### src/rtl/hull_fifo_pkg.sv
// Shared constants and elaboration-time helpers for the hull FIFO family.
package hull_fifo_pkg;

  // Read-mode selector values for the FWFT parameter.
  localparam int FIFO_MODE_STD  = 0;
  localparam int FIFO_MODE_FWFT = 1;

  // Ceiling log2; returns 0 for n <= 1.
  function automatic int clog2(input int n);
    int r;
    r = 0;
    while ((1 << r) < n) r++;
    return r;
  endfunction

  // almost_full threshold must be reachable and non-trivial: 1..DEPTH.
  function automatic bit af_level_ok(input int af, input int log_depth);
    return (af >= 1) && (af <= (1 << log_depth));
  endfunction

  // almost_empty threshold must leave full distinguishable: 0..DEPTH-1.
  function automatic bit ae_level_ok(input int ae, input int log_depth);
    return (ae >= 0) && (ae <= (1 << log_depth) - 1);
  endfunction

endpackage

### src/rtl/hull_fifo_ram.sv
// Simple dual-port storage: synchronous write, asynchronous read.
module hull_fifo_ram #(
  parameter int WIDTH     = 64,
  parameter int LOG_DEPTH = 2
) (
  input  logic                 clk,
  input  logic                 we_i,
  input  logic [LOG_DEPTH-1:0] waddr_i,
  input  logic [WIDTH-1:0]     wdata_i,
  input  logic [LOG_DEPTH-1:0] raddr_i,
  output logic [WIDTH-1:0]     rdata_o
);

  localparam int DEPTH = 1 << LOG_DEPTH;

  logic [WIDTH-1:0] mem_q [DEPTH];

  // Storage is never reset; only the write port updates it.
  always_ff @(posedge clk) begin
    if (we_i) mem_q[waddr_i] <= wdata_i;
  end

  assign rdata_o = mem_q[raddr_i];

endmodule

### src/rtl/hull_fifo_thresh.sv
// Single-clock FIFO with FWFT/standard read, fill level, programmable
// almost-full/almost-empty thresholds, flush and sticky error flags.
module hull_fifo_thresh
  import hull_fifo_pkg::*;
#(
  parameter int WIDTH     = 64,
  parameter int LOG_DEPTH = 2,
  parameter int FWFT      = FIFO_MODE_FWFT,
  parameter int AF_LEVEL  = (1 << LOG_DEPTH) - 1,
  parameter int AE_LEVEL  = 1
) (
  input  logic                 clk,
  input  logic                 rst,
  input  logic                 flush,
  input  logic                 wr_en,
  input  logic [WIDTH-1:0]     wr_data,
  output logic                 full,
  output logic                 almost_full,
  input  logic                 rd_en,
  output logic [WIDTH-1:0]     rd_data,
  output logic                 rd_valid,
  output logic                 empty,
  output logic                 almost_empty,
  output logic [LOG_DEPTH:0]   level,
  output logic                 overflow,
  output logic                 underflow
);

  localparam int DEPTH = 1 << LOG_DEPTH;
  localparam logic [LOG_DEPTH:0] LVL_FULL = (LOG_DEPTH+1)'(DEPTH);
  localparam logic [LOG_DEPTH:0] LVL_AF   = (LOG_DEPTH+1)'(AF_LEVEL);
  localparam logic [LOG_DEPTH:0] LVL_AE   = (LOG_DEPTH+1)'(AE_LEVEL);

  // Reject illegal thresholds at elaboration rather than misbehave silently.
  if (LOG_DEPTH < 1) begin : g_bad_depth
    $error("hull_fifo_thresh: LOG_DEPTH must be >= 1");
  end
  if (!af_level_ok(AF_LEVEL, LOG_DEPTH)) begin : g_bad_af
    $error("hull_fifo_thresh: AF_LEVEL outside 1..DEPTH");
  end
  if (!ae_level_ok(AE_LEVEL, LOG_DEPTH)) begin : g_bad_ae
    $error("hull_fifo_thresh: AE_LEVEL outside 0..DEPTH-1");
  end

  logic [LOG_DEPTH-1:0] wr_ptr_q, wr_ptr_d;
  logic [LOG_DEPTH-1:0] rd_ptr_q, rd_ptr_d;
  logic [LOG_DEPTH:0]   level_q, level_d;
  logic                 ovf_q, ovf_d;
  logic                 unf_q, unf_d;
  logic                 wr_acc, rd_acc;
  logic [WIDTH-1:0]     ram_rdata;

  // Status is decoded from the level register alone, so it is glitch-free.
  assign full         = (level_q == LVL_FULL);
  assign empty        = (level_q == '0);
  assign almost_full  = (level_q >= LVL_AF);
  assign almost_empty = (level_q <= LVL_AE);
  assign level        = level_q;
  assign overflow     = ovf_q;
  assign underflow    = unf_q;

  // Flush suppresses both ports; full/empty come from start-of-cycle state,
  // so a full FIFO still drains and an empty one still fills.
  assign wr_acc = wr_en && !full  && !flush;
  assign rd_acc = rd_en && !empty && !flush;

  // Next-state for pointers, occupancy and sticky error flags.
  always_comb begin
    wr_ptr_d = wr_ptr_q;
    rd_ptr_d = rd_ptr_q;
    level_d  = level_q;
    ovf_d    = ovf_q;
    unf_d    = unf_q;
    if (flush) begin
      wr_ptr_d = '0;
      rd_ptr_d = '0;
      level_d  = '0;
      ovf_d    = 1'b0;
      unf_d    = 1'b0;
    end else begin
      if (wr_acc) wr_ptr_d = wr_ptr_q + 1'b1;
      if (rd_acc) rd_ptr_d = rd_ptr_q + 1'b1;
      case ({wr_acc, rd_acc})
        2'b10:   level_d = level_q + 1'b1;
        2'b01:   level_d = level_q - 1'b1;
        default: level_d = level_q;
      endcase
      if (wr_en && full)  ovf_d = 1'b1;
      if (rd_en && empty) unf_d = 1'b1;
    end
  end

  // Control state registers with synchronous reset.
  always_ff @(posedge clk) begin
    if (rst) begin
      wr_ptr_q <= '0;
      rd_ptr_q <= '0;
      level_q  <= '0;
      ovf_q    <= 1'b0;
      unf_q    <= 1'b0;
    end else begin
      wr_ptr_q <= wr_ptr_d;
      rd_ptr_q <= rd_ptr_d;
      level_q  <= level_d;
      ovf_q    <= ovf_d;
      unf_q    <= unf_d;
    end
  end

  // Gate writes during reset so a discarded word never lands in storage.
  hull_fifo_ram #(
    .WIDTH     (WIDTH),
    .LOG_DEPTH (LOG_DEPTH)
  ) u_ram (
    .clk     (clk),
    .we_i    (wr_acc && !rst),
    .waddr_i (wr_ptr_q),
    .wdata_i (wr_data),
    .raddr_i (rd_ptr_q),
    .rdata_o (ram_rdata)
  );

  if (FWFT == FIFO_MODE_FWFT) begin : g_fwft
    assign rd_data  = ram_rdata;
    assign rd_valid = !empty;
  end else begin : g_std
    logic [WIDTH-1:0] rd_data_q;
    logic             rd_valid_q;

    // Registered read: one-cycle valid pulse, data held between pulses.
    always_ff @(posedge clk) begin
      if (rst) begin
        rd_data_q  <= '0;
        rd_valid_q <= 1'b0;
      end else begin
        rd_valid_q <= rd_acc;
        if (rd_acc) rd_data_q <= ram_rdata;
      end
    end

    assign rd_data  = rd_data_q;
    assign rd_valid = rd_valid_q;
  end

endmodule

### config.mk
export PLATFORM = asap7
export DESIGN_NAME = hull_fifo_thresh
export DESIGN_NICKNAME = d
export VERILOG_FILES = /design/src/rtl/hull_fifo_pkg.sv /design/src/rtl/hull_fifo_ram.sv /design/src/rtl/hull_fifo_thresh.sv
export SDC_FILE = /design/constraint.sdc
export NUM_CORES = 1
export LEC_CHECK = 0
export BUFFER_PORTS_ARGS = -buffer_cell BUFx2_ASAP7_75t_R
export CORE_UTILIZATION = 45
export CORNER = WC
export DETAILED_ROUTE_END_ITERATION = 8
export HOLD_SLACK_MARGIN = 5.0
export PLACE_DENSITY_LB_ADDON = 0.15
export SLEW_MARGIN = 20
export SYNTH_ARGS = -nofsm -noshare
export SYNTH_HDL_FRONTEND = slang
export SYNTH_SLANG_ARGS = --single-unit
### constraint.sdc
# times in ps, capacitances in fF
create_clock -name clk -period 475 [get_ports clk]
set_input_delay 23.75 -clock clk [delete_from_list [all_inputs] [get_ports clk]]
set_output_delay 23.75 -clock clk [all_outputs]
set_load 10 [all_outputs]
=== After elaboration in Yosys (flattened, before gate mapping) ===
Memory sizes are Yosys's and may differ from the RTL's. A register that Yosys moved wholly into a read port is not among the register bits.
Index checks and enable logic that the tools add are counted.

* Reduce and logical (&&, ||, !) cells: 14
* Equality and inequality tests: 3
* Add/sub/neg operators: 4
* $lt $le $gt $ge: 2
* Muxes and demuxes: 5

{| class="wikitable"
|+ Operator list
! operator !! number
|-
| logical AND 1 bit || 7
|-
| one-hot mux 3 bit (2 select lines) || 1
|-
| adder 2 x 1 -> 2 bit, second input constant || 2
|-
| zero test 1 bit || 4
|-
| two-way mux 2 bit || 2
|-
| adder 3 x 1 -> 3 bit, second input constant || 1
|-
| == test 3 bit, second input constant || 1
|-
| >= comparator 3 x 2 -> 1 bit, second input constant || 1
|-
| less-or-equal comparator 3 x 1 -> 1 bit, second input constant || 1
|-
| zero test 3 bit || 1
|-
| subtractor 3 x 1 -> 3 bit, second input constant || 1
|-
| == test 2 x 1 -> 1 bit, second input constant || 1
|-
| == test 2 bit, second input constant || 1
|-
| two-way mux 1 bit || 2
|-
| nonzero test 2 bit || 1
|-
| OR reduction 2 bit || 1
|}

* Word-level logic and storage cells: 34
* Input port bits: 69
* Memories: 1
* Output and inout port bits: 74
* Bits in registers: 9
* Bits in writable memories: 256

{| class="wikitable"
|+ Memories
! memory !! words !! width !! read ports !! clocked after memory_dff !! wr ports !! RTL line !! source
|-
| u_ram.mem_q || 4 || 64 || 1 || 1 || 1 || hull_fifo_ram.sv:16 || <nowiki>logic [WIDTH-1:0] mem_q [DEPTH];</nowiki>
|}

=== Depth between registers and ports, before layout ===
Gate-level depths: netlist of run 1.

* Depth in word-level cells: 7
* Depth in mapped cells: 6
* Gate-level depth less buffers: 5

=== Cells and area by module ===
A second synthesis of run 1 with hierarchy kept.

* Cells, all modules: 1488
* Area, all modules: 183.402 um^2

{| class="wikitable"
|+ Modules (own cells, without submodules)
! module !! cells an instance !! instances !! area an instance (um^2) !! sequential area each (um^2)
|-
| hull_fifo_ram || 1420 || 1 || 175.383 || 74.650
|-
| hull_fifo_thresh || 68 || 1 || 8.019 || 2.624
|}

=== Least setup slack after synthesis of run 1 ===
Ideal clock, no wire load.

* Kind: reg2reg
* Start: register level_q[1] (netlist: level[1])
* End: register level_q[1] (netlist: level[1])
* Buffers on the path: 1
* Library setup time: 28.6 ps
* Data required time: 446.4 ps
* Stages on the path, launching flop included: 7
* Clock period less this slack: 433.2 ps
* Setup slack: 41.8 ps
* Arrival time: 404.6 ps
* Path through: DFFHQNx1 > AND3x1 > BUFx3 > INVx1 > AND4x1 > AO21x1 > AO21x1

* Longest elaborated chain between the ends: 6
* Elaborated cells on any way between the ends: 14
* Those cells by class: add/sub (2); eq/ne (3); mux (1); reduce/logical (8)

{| class="wikitable"
|+ Ends and longest elaborated chain
! what !! RTL line !! source
|-
| from (decl) || hull_fifo_thresh.sv:47 || <nowiki>logic [LOG_DEPTH:0] level_q, level_d;</nowiki>
|-
| from (signal assigned) || hull_fifo_thresh.sv:104 || <nowiki>level_q <= level_d;</nowiki>
|-
| zero test 3 bit * || hull_fifo_thresh.sv:55 || <nowiki>assign empty = (level_q == '0);</nowiki>
|-
| named net empty || hull_fifo_thresh.sv:22 || <nowiki>output logic empty,</nowiki>
|-
| zero test 1 bit * || n/a ||
|-
| named net rd_valid || hull_fifo_thresh.sv:21 || <nowiki>output logic rd_valid,</nowiki>
|-
| logical AND 1 bit * (2 in a row) || hull_fifo_thresh.sv:65 || <nowiki>assign rd_acc = rd_en && !empty && !flush;</nowiki>
|-
| == test 2 x 1 -> 1 bit / == test 2 bit (equally long branches) || hull_fifo_thresh.sv:83 || <nowiki>case ({wr_acc, rd_acc})</nowiki>
|-
| one-hot mux 3 bit (2 select lines) / nonzero test 2 bit (equally long branches) || n/a ||
|}

Mark *: on every way through the listed nets, which the timed path passes. The rest lies on a longest branch.
A chain may end at the register's enable or synchronous reset.

==> results of run 1 <==
[cells in the final DEF, fill, tap and decap left out, drive strengths merged, types with 2 or more instances in the layout]
cell,instances
DFFHQN,267
AO21,135
OR3,5
OA21,258
AND2,9
AND4,8
AND3,4
OA211,64
AOI211,2
NOR2,65
INV,270
OR4,258
NAND2,70
BUF,547
[logic make-up after synthesis]
| family | count (synthesis) |
|---|---|
| AO/OA/AOI/OAI | 461 |
| flip-flops | 267 |
| buffers and inverters | 424 |
| AND/OR/NAND/NOR | 420 |
| XOR/XNOR | 2 |
[report_power, final]
part / total, µW / switching [µW] / internal (µW)
registers: 666 / 32.4 / 633
logic: 447 / 236 / 209
clock network: 457 / 192 / 264
[state kept, by name, indices dropped and copies added (netlist names), named ones only]
register     count
wr_ptr_q         2
underflow        1
rd_ptr_q         2
overflow         1
level            3
u_ram.mem_q    256
[how the worst min path moves through the flow]
stage / startpoint / end / slack, ps / depth (start not counted)
after global placement: wr_en / overflow$_SDFFE_PP0P_ / 95 / 3
final: flush / wr_ptr_q[1]$_SDFFE_PP0P_ / 20 / 5
after CTS: rst / u_ram.mem_q[3][29]$_DFFE_PP_ / 6 / 5
after global routing: flush / wr_ptr_q[1]$_SDFFE_PP0P_ / 12 / 5
after floorplan: rd_en / level[2]$_SDFFE_PP0P_ / 62 / 3
after detailed placement: wr_en / overflow$_SDFFE_PP0P_ / 94 / 3
[through the flow]
| stage | hold WS, ps | cells |
|---|---|---|
| final | 20.3 | 2119 |
| after global routing | 11.7 | 2119 |
| after CTS | 5.81 | 2109 |
| after detailed placement | 94.3 | 1761 |
| after global placement | 94.7 | 1761 |
| after floorplan | 62.4 | 1574 |
[worst max-delay path: stages (launching register included)]
cell and delay [ps]:
DFFHQNx3_ASAP7_75t_R 136, BUFx12f_ASAP7_75t_R 49, BUFx12f_ASAP7_75t_R 37, OA211x2_ASAP7_75t_R 51
AO21x1_ASAP7_75t_R 46, BUFx6f_ASAP7_75t_R 41
[synth_stat cells]
master | n | area, µm²
OA21x2_ASAP7_75t_R | 258 | 26.3
AO21x2_ASAP7_75t_R | 1 | 0.102
AOI211x1_ASAP7_75t_R | 2 | 0.350
AND2x4_ASAP7_75t_R | 1 | 0.146
INVx1_ASAP7_75t_R | 268 | 11.7
AND2x2_ASAP7_75t_R | 8 | 0.700
OR3x1_ASAP7_75t_R | 5 | 0.437
BUFx3_ASAP7_75t_R | 12 | 1.05
OR4x1_ASAP7_75t_R | 258 | 26.3
BUFx4f_ASAP7_75t_R | 1 | 0.117
AND4x1_ASAP7_75t_R | 8 | 0.816
AND3x1_ASAP7_75t_R | 4 | 0.350
AO31x2_ASAP7_75t_R | 1 | 0.233
BUFx2_ASAP7_75t_R | 113 | 8.24
NOR2x1_ASAP7_75t_R | 65 | 5.69
BUFx12f_ASAP7_75t_R | 24 | 6.30
AO21x1_ASAP7_75t_R | 134 | 11.7
BUFx6f_ASAP7_75t_R | 1 | 0.146
AO211x2_ASAP7_75t_R | 1 | 0.233
DFFHQNx1_ASAP7_75t_R | 267 | 77.9
INVx3_ASAP7_75t_R | 1 | 0.0729
XNOR2x2_ASAP7_75t_R | 1 | 0.160
XOR2x2_ASAP7_75t_R | 1 | 0.160
OA211x2_ASAP7_75t_R | 64 | 7.46
BUFx10_ASAP7_75t_R | 4 | 0.816
NAND2x1_ASAP7_75t_R | 70 | 6.12
OR2x2_ASAP7_75t_R | 1 | 0.0875
[layer usage]
metal  part of all wire (%)  vias up  track usage [%]  routed length [µm]
M1                        -     6126                -                   -
M2                       40     8458             27.8                1980
M3                       47      945             22.2                2320
M4                       10      124             2.97                 500
M5                      2.4        0             2.07                 120
M6                        0        0                0                   0
M7                        0        -                0                   0
[area by class of cell]
class                      count  area share, %
multi-input combinational    883           37.1
clock buffer                  64           3.77
timing repair buffer         483           19.3
timing repair inverter         1         0.0370
tap                          152           1.88
inverter                     269           5.02
sequential                   267           33.0
[what timing repair did]
| item | in CTS | in global routing |
|---|---|---|
| resized for setup | 186 | 63 |
| hold buffers | 270 | 1 |
| gates cloned | 9 | 6 |
| endpoints found under the setup margin | 64 | 65 |
| hold endpoints to repair | 265 | 1 |
| setup buffers | 5 | 3 |
| pin swaps | 5 | 17 |
==> tab_implementation.tex, run 1 <==
\begin{tabular}{lr}
\hline
Metric & Value \\
\hline
\multicolumn{2}{l}{\textbf{Route}} \\
Vias per std cell & 7.39 \\
TritonRoute pass-1 iters & 4 \\
Total vias in the final route & about 16,000 \\
Iteration-0 DRC count of the detailed router & around 330 \\
DRT Wirelength & 4920 µm \\
Post-detailed-route DRC marker count & 0 \\
Routed Antenna Nets & 0 \\
Routed wire length per instance & 2.32 µm \\
\multicolumn{2}{l}{\textbf{Final layout}} \\
Final Core Density & 55.7\% \\
Fill cell count & 2,309 \\
Multi-input logic area & 87.6 µm² \\
Antenna Cells & 0 \\
Number of nets in the finished design & around 2,000 \\
Share of cells above drive strength 1 & 45.3\% \\
Fin area & 236 µm² \\
Area growth, synth to finish & 21.9\% \\
Flip-flop and latch area & about 80 µm² \\
\multicolumn{2}{l}{\textbf{Pwr}} \\
Max VDD drop & 2760 µV \\
Total power consumption of the routed design & around 1600 µW \\
Power per Cell Area & 6650 nW/µm² \\
Leakage power of the design & 3.21 µW \\
\multicolumn{2}{l}{\textbf{Hold path}} \\
Hold Path Class & input port to register \\
\multicolumn{2}{l}{\textbf{Logic synthesis}} \\
Post-Syn Instances & approximately 1,600 \\
Syn\_area\_per\_cell & 0.123 µm² \\
Area fraction in and, or, nand and nor cells after synthesis & 21.0\% \\
Share of synthesized cell area in full adder, half adder and majority cells & 0\% \\
Portion of the post-synthesis area used by sequential elements & 40.2\% \\
Count of warnings emitted by yosys & 1 \\
Number of library cell types mapped by synthesis & 27 \\
Compound-cell area share of the yosys netlist & 24.0\% \\
Post-synthesis cell area & $\sim$190 µm² \\
Synth Register Bits & 267 \\
XOR/XNOR Fraction of Synth Area & 0.166\% \\
Combinational family with the most area after synthesis & compound AO/OA/AOI/OAI gates \\
Syn\_nets & about 1,600 \\
\multicolumn{2}{l}{\textbf{Placed design}} \\
Setup slack at placement & between 40 and 50 ps \\
Final estimated routing congestion in global placement & 0.539 \\
PortBufs & 142 \\
Post-DP HPWL & around 2600 µm \\
Placement-stage cell area & 197 µm² \\
\multicolumn{2}{l}{\textbf{Job}} \\
Max cap viols & 0 \\
\multicolumn{2}{l}{\textbf{Critical path}} \\
Largest fanout on the critical path & 19 \\
Data arrival time at the worst-slack endpoint & around 510 ps \\
FF-to-FF setup slack & 17 ps \\
Reg-to-reg critical path endpoint & u\_ram.mem\_q[0][22]\$\_DFFE\_PP\_ \\
Startpoint of the worst register-to-register path & level[2]\$\_SDFFE\_PP0P\_ \\
Required time at the endpoint of the critical path & 451 ps \\
Startpoint type of the worst setup path & register \\
Nature of the critical path endpoint & primary output \\
End of the critical path & rd\_data[5] \\
Worst r2r path cells & 6 \\
Worst Setup Path Type & register to primary output \\
\multicolumn{2}{l}{\textbf{GRT}} \\
First-pass GRT wire length & 7510 µm \\
Pin count of the biggest net entering global routing & 73 \\
Number of global-route vias before repair & 14,500 \\
GRT Overall Usage & 11.3\% \\
Aggregate global routing overflow & 0 \\
\multicolumn{2}{l}{\textbf{CTS}} \\
Number of buffers inserted during clock tree synthesis & 36 \\
Worst skew pair latency & 141 ps \\
TritonCTS clock tree & done \\
Clock tree root driver cell & BUFx4\_ASAP7\_75t\_R \\
Sink count of the clock tree & about 270 \\
Maximum buffer depth of the clock tree & 3 \\
Clock slew at reported path FFs & 22 ps \\
Max H-tree Level & 2 \\
\multicolumn{2}{l}{\textbf{STA}} \\
Slew at the pin closest to its max-slew limit & 244 ps \\
Maximum clock skew at final layout & approximately 9.8 ps \\
Final-layout setup total negative slack & -3104 ps \\
Shortest period the worst path allows & 533 ps \\
Final hold vios & 0 \\
Unrepaired setup endpoints after global routing & yes \\
Worst Slack Setup Final & -57.8 ps \\
Max-slew headroom at the worst pin & between 20\% and 30\% \\
Max Fclk & 1880 MHz \\
Final Setup Violations & 64 \\
Share of the clock period used by the worst path after layout & 112\% \\
Final Slew Violations & 0 \\
\multicolumn{2}{l}{\textbf{Status}} \\
Result of the run & finished with violations \\
Violations in the final reports & setup timing \\
\multicolumn{2}{l}{\textbf{Die}} \\
Row count & 76 \\
Starting density of the core & a little under half \\
Placeable core region & 424 µm² \\
Die Footprint & 518 µm² \\
Number of top-level pins & 143 \\
Die height & 22.8 µm \\
Die W & 22.8 µm \\
\hline
\end{tabular}
Power figures use the tool's default switching activity.
==> run 2: changes to the inputs <==
CTS_BUF_LIST = BUFx4_ASAP7_75t_R   (was unset)
HOLD_SLACK_MARGIN = 2.0   (was 5.0)
==> tab_implementation.tex, run 2 (same netlist as run 1, synthesis figures left out) <==
\begin{tabular}{lr}
\hline
Metric & Value \\
\hline
\multicolumn{2}{l}{\textbf{Status}} \\
Result of the run & finished with violations \\
Violations in the final reports & setup timing \\
\multicolumn{2}{l}{\textbf{STA}} \\
Max-slew headroom at the worst pin & a little under two fifths \\
Slew at the pin closest to its max-slew limit & 198 ps \\
Final Slew Violations & 0 \\
Final Setup Violations & 64 \\
Min Hold Slack & about 15 ps \\
Shortest period the worst path allows & 531 ps \\
Maximum clock skew at final layout & 9.85 ps \\
Final hold vios & 0 \\
Share of the clock period used by the worst path after layout & 112\% \\
Max Fclk & 1880 MHz \\
Unrepaired setup endpoints after global routing & yes \\
Worst Slack Setup Final & -56.2 ps \\
\multicolumn{2}{l}{\textbf{GRT}} \\
Number of global-route vias before repair & 14,700 \\
Pin count of the biggest net entering global routing & 73 \\
First-pass GRT wire length & 7490 µm \\
GRT Overall Usage & 11.2\% \\
Aggregate global routing overflow & 0 \\
\multicolumn{2}{l}{\textbf{Pwr}} \\
Power per Cell Area & between 6000 and 7000 nW/µm² \\
Fraction of power consumed by sequential logic & 43.5\% \\
Max VDD drop & 2290 µV \\
Net switching power of the design & 462 µW \\
Proportion of total power due to net switching & 30.2\% \\
Leakage power of the design & 3.16 µW \\
Clock power frac & 27.0\% \\
Internal Power & 1060 µW \\
Combinational share of power & 29.5\% \\
\multicolumn{2}{l}{\textbf{Die}} \\
Die Footprint & 518 µm² \\
Die height & 22.8 µm \\
Starting density of the core & a little under half \\
Die W & 22.8 µm \\
Placeable core region & 424 µm² \\
Number of top-level pins & around 140 \\
Row count & 76 \\
\multicolumn{2}{l}{\textbf{Final layout}} \\
Flip-flop count of the largest register, all copies and words added & 256 \\
Most common cell after layout, fill and taps aside & BUFx2\_ASAP7\_75t\_R \\
Area growth, synth to finish & 21.2\% \\
Fill cell count & roughly 2,300 \\
Most frequent cells in the layout & 357 x BUFx2\_ASAP7\_75t\_R, 266 x INVx1\_ASAP7\_75t\_R, 264 x DFFHQNx1\_ASAP7\_75t\_R \\
Antenna Cells & 0 \\
Fin area & 235 µm² \\
Final Core Density & a little under three fifths \\
Number of nets in the finished design & 2,018 \\
Register name with the most flops & u\_ram.mem\_q \\
Share of cells above drive strength 1 & 45.8\% \\
\multicolumn{2}{l}{\textbf{Route}} \\
Iteration-0 DRC count of the detailed router & 392 \\
DRT Wirelength & just under 5000 µm \\
Routed Antenna Nets & 0 \\
Vias per std cell & 7.41 \\
Total vias in the final route & between 15,000 and 20,000 \\
Post-detailed-route DRC marker count & 0 \\
TritonRoute pass-1 iters & 6 \\
Routed wire length per instance & 2.31 µm \\
\multicolumn{2}{l}{\textbf{Placed design}} \\
Setup slack at placement & 40.6 ps \\
PortBufs & 142 \\
Post-DP HPWL & $\sim$2600 µm \\
Final estimated routing congestion in global placement & 0.539 \\
Placement-stage cell area & 197 µm² \\
\multicolumn{2}{l}{\textbf{Critical path}} \\
Largest fanout on the critical path & 19 \\
Nature of the critical path endpoint & primary output \\
Data arrival time at the worst-slack endpoint & roughly 510 ps \\
Worst Setup Path Type & register to primary output \\
Startpoint type of the worst setup path & register \\
Required time at the endpoint of the critical path & between 400 and 500 ps \\
\multicolumn{2}{l}{\textbf{CTS}} \\
Clock slew at reported path FFs & 27 ps \\
Number of buffers inserted during clock tree synthesis & 49 \\
Clock tree root driver cell & BUFx4\_ASAP7\_75t\_R \\
Sink count of the clock tree & 267 \\
Maximum buffer depth of the clock tree & 3 \\
Worst skew pair latency & 144 ps \\
Max H-tree Level & 2 \\
TritonCTS clock tree & done \\
\multicolumn{2}{l}{\textbf{Job}} \\
Max cap viols & 0 \\
\multicolumn{2}{l}{\textbf{Hold path}} \\
Hold Path Class & input port to register \\
\hline
\end{tabular}
-- run 2: final cells by class --
cell class | count | area (µm²) | area share, %
Sequential cell | 267 | 77.9 | 33.2
Tap cell | 152 | 4.43 | 1.89
Inverter | 269 | 11.9 | 5.06
Multi-Input combinational cell | 883 | 87.6 | 37.3
Timing Repair Buffer | 478 | 44.8 | 19.1
Clock buffer | 74 | 7.55 | 3.22
Timing Repair inverter | 1 | 0.0875 | 0.0373
Clock inverter | 8 | 0.467 | 0.199
-- run 2: through the flow --
| step | power (µW) | setup TNS [ps] | std cells |
|---|---|---|---|
| after global routing | 1570 | -4682 | 2132 |
| after global placement | 1060 | 0 | 1761 |
| after floorplan | 997 | 0 | 1574 |
| after CTS | 1520 | -3178 | 2123 |
| final | 1530 | -3132 | 2132 |
| after detailed placement | 1060 | 0 | 1761 |
-- run 2: path summary, 6_finish.rpt --
kind / start / depth (start not counted) / endpoint / slack [ps]
max: register / 5 / rd_data[59] / -56
min: flush / 6 / register / 15
max reg2reg: level[2]$_SDFFE_PP0P_ / 6 / u_ram.mem_q[2][22]$_DFFE_PP_ / 16
min reg2reg: rd_ptr_q[0]$_SDFFE_PP0P_ / 2 / register / 96
-- run 2: per-layer routing --
metal	routed length [µm]	vias up	GRT usage, %
M2	1940	8512	27.3
M5	145	0	2.74
M3	2310	987	22.1
M1	-	6147	-
M7	0	-	0
M4	519	146	2.75
M6	0	0	0
-- run 2: timing repair --
item                                    CTS  global route
hold endpoints to repair                265             1
endpoints found under the setup margin   64            65
hold buffers                            269             1
gates resized for setup                 196            49
pin swaps                                 8             5
setup buffers                             5             1
gates cloned                              6             5
-- run 2: critical path, cell delays in order, from the launching register on --
cell,delay (ps)
DFFHQNx3_ASAP7_75t_R,132
BUFx6f_ASAP7_75t_R,52
BUFx8_ASAP7_75t_R,56
AO21x1_ASAP7_75t_R,39
AO21x1_ASAP7_75t_R,39
BUFx6f_ASAP7_75t_R,39
-- run 2: power by group through the flow --
| stage | logic (µW) | clock network, µW | registers, µW |
|---|---|---|---|
| floorplan | 317 | 0 | 680 |
| global placement | 378 | 0 | 683 |
| detailed placement | 379 | 0 | 683 |
| CTS | 441 | 416 | 665 |
| global route | 468 | 438 | 668 |
| finish | 451 | 413 | 665 |
==> run 3: changes to the inputs <==
clock period = 486 ps   (was 475 ps; I/O delays follow)
==> tab_implementation.tex, run 3 (same netlist as run 1, synthesis figures left out) <==
\begin{tabular}{lr}
\hline
Metric & Value \\
\hline
\multicolumn{2}{l}{\textbf{Pwr}} \\
Net switching power of the design & roughly 450 µW \\
Fraction of power consumed by sequential logic & 43.1\% \\
Proportion of total power due to net switching & 30.1\% \\
Power per Cell Area & 6350 nW/µm² \\
Combinational share of power & 29.3\% \\
Max VDD drop & 2120 µV \\
Clock power frac & 27.6\% \\
Leakage power of the design & 3.23 µW \\
Total power consumption of the routed design & $\sim$1500 µW \\
Internal Power & 1050 µW \\
\multicolumn{2}{l}{\textbf{Route}} \\
WL M4 & 432 µm \\
Routed Antenna Nets & 0 \\
M2 layer wirelength in the final routing & 2020 µm \\
DRT Wirelength & about 5000 µm \\
Post-detailed-route DRC marker count & 0 \\
Total M3 wirelength after detailed routing & 2290 µm \\
Total vias in the final route & between 15,000 and 20,000 \\
Vias per std cell & 7.28 \\
Iteration-0 DRC count of the detailed router & 263 \\
TritonRoute pass-1 iters & 4 \\
Routed wire length per instance & 2.26 µm \\
\multicolumn{2}{l}{\textbf{Critical path}} \\
Nature of the critical path endpoint & primary output \\
Delay of the slowest cell on the worst path & 119 ps \\
Worst Setup Path Type & register to primary output \\
Buffers plus inverters on the worst setup path & 4 \\
Largest fanout on the critical path & 7 \\
Cell with the largest stage delay on the worst path & DFFHQNx3\_ASAP7\_75t\_R \\
Startpoint type of the worst setup path & register \\
Cell Chain, Critical Path & BUFx12f > BUFx12f > BUFx6f > NAND2x1 > OA211x2 > AO21x1 > BUFx6f \\
Required time at the endpoint of the critical path & approximately 460 ps \\
Data arrival time at the worst-slack endpoint & 510 ps \\
Family with the most delay on the worst path & buffers and inverters \\
\multicolumn{2}{l}{\textbf{Status}} \\
Result of the run & finished with violations \\
Violations in the final reports & setup timing \\
\multicolumn{2}{l}{\textbf{Die}} \\
Die W & 22.8 µm \\
Number of top-level pins & 143 \\
Starting density of the core & 45.7\% \\
Row count & 76 \\
Placeable core region & 424 µm² \\
Die Footprint & 518 µm² \\
Die height & 22.8 µm \\
\multicolumn{2}{l}{\textbf{Final layout}} \\
Most common cell after layout, fill and taps aside & BUFx2\_ASAP7\_75t\_R \\
Flip-flop count of the largest register, all copies and words added & 256 \\
Antenna Cells & 0 \\
Number of nets in the finished design & 2,036 \\
Most frequent cells in the layout & 366 x BUFx2\_ASAP7\_75t\_R, 267 x INVx1\_ASAP7\_75t\_R, 264 x DFFHQNx1\_ASAP7\_75t\_R \\
Area growth, synth to finish & 22.5\% \\
Share of cells above drive strength 1 & approximately 46\% \\
Fill cell count & approximately 2,400 \\
Register name with the most flops & u\_ram.mem\_q \\
\multicolumn{2}{l}{\textbf{GRT}} \\
Number of global-route vias before repair & 14,600 \\
First-pass GRT wire length & 7440 µm \\
Aggregate global routing overflow & 0 \\
Pin count of the biggest net entering global routing & a little under 90 \\
GRT Overall Usage & 11.1\% \\
\multicolumn{2}{l}{\textbf{Job}} \\
Max cap viols & 0 \\
\multicolumn{2}{l}{\textbf{STA}} \\
Final Slew Violations & 0 \\
Final hold vios & 0 \\
Shortest period the worst path allows & 534 ps \\
Worst Slack Setup Final & -47.9 ps \\
Maximum clock skew at final layout & 9.85 ps \\
Share of the clock period used by the worst path after layout & 110\% \\
Max-slew headroom at the worst pin & $\sim$28\% \\
Max Fclk & 1870 MHz \\
Unrepaired setup endpoints after global routing & yes \\
Min Hold Slack & between 10 and 15 ps \\
Slew at the pin closest to its max-slew limit & 232 ps \\
Final Setup Violations & 63 \\
\multicolumn{2}{l}{\textbf{CTS}} \\
Sink count of the clock tree & 267 \\
Clock tree root driver cell & BUFx4\_ASAP7\_75t\_R \\
Max H-tree Level & 2 \\
Worst skew pair latency & approximately 150 ps \\
TritonCTS clock tree & done \\
Number of buffers inserted during clock tree synthesis & 49 \\
Clock slew at reported path FFs & 26 ps \\
Maximum buffer depth of the clock tree & 3 \\
\multicolumn{2}{l}{\textbf{Placed design}} \\
PortBufs & 142 \\
Final estimated routing congestion in global placement & 0.535 \\
Post-DP HPWL & 2640 µm \\
\multicolumn{2}{l}{\textbf{Hold path}} \\
Hold Path Class & input port to register \\
\hline
\end{tabular}
run 3: timing repair:
item	CTS	global route
pin swaps	6	14
hold buffers	271	1
hold endpoints to repair	265	1
gates resized for setup	262	24
setup buffers	8	0
setup endpoints to repair	64	65
gates cloned	10	7
run 3: worst register-to-register path, stage delays in order (launching register included):
cell,delay [ps]
DFFHQNx1_ASAP7_75t_R,108
INVx3_ASAP7_75t_R,34
AO211x2_ASAP7_75t_R,65
BUFx6f_ASAP7_75t_R,52
BUFx6f_ASAP7_75t_R,67
OR4x1_ASAP7_75t_R,39
BUFx2_ASAP7_75t_R,25
OA21x2_ASAP7_75t_R,30
BUFx2_ASAP7_75t_R,26
run 3: layout make-up:
class                      count  area (µm²)  share of cell area [%]
inverter                     269        11.8                    4.99
timing repair buffer         497        47.1                    19.8
clock buffer                  78        7.96                    3.35
sequential                   267        77.9                    32.8
clock inverter                 8       0.467                   0.197
tap                          152        4.43                    1.87
multi-input combinational    883        87.7                    36.9
run 3: worst paths after layout:
check	start	end	slack (ps)	depth (start not counted)
worst max-delay path	register	rd_data[60]	-48	7
worst min register to register	u_ram.mem_q[0][61]$_DFFE_PP_	u_ram.mem_q[0][61]$_DFFE_PP_	101	2
worst min-delay path	flush	register	13	6
worst max register to register	level[2]$_SDFFE_PP0P_	u_ram.mem_q[3][30]$_DFFE_PP_	18	8
run 3: stage by stage:
step                      std cells  area (µm²)  utilization, %  setup WS (ps)  setup TNS, ps
after floorplan                1574         194               -           52.8              0
after global placement         1772         198            46.7           57.1              0
after detailed placement       1772         198            46.7           49.0              0
after CTS                      2147         236            55.6          -53.8          -2982
after global routing           2154         237            55.9          -72.5          -4216
final                          2154         237            55.9          -47.9          -2598
run 3: power by group through the flow:
| stage | combinational, µW | clock [µW] | sequential (µW) |
|---|---|---|---|
| final | 442 | 416 | 650 |
| after global routing | 458 | 442 | 653 |
| after CTS | 442 | 420 | 650 |
| after detailed placement | 371 | 0 | 667 |
| after global placement | 370 | 0 | 668 |
| after floorplan | 310 | 0 | 665 |
run 3: routing by layer:
layer  global-route usage, %  part of all wire [%]  vias up
M5                      2.42                   2.6        0
M7                         0                     0        -
M4                      2.37                   8.9      141
M6                         0                     0        0
M2                      27.4                    42     8470
M1                         -                     -     6187
M3                      22.1                    47      876
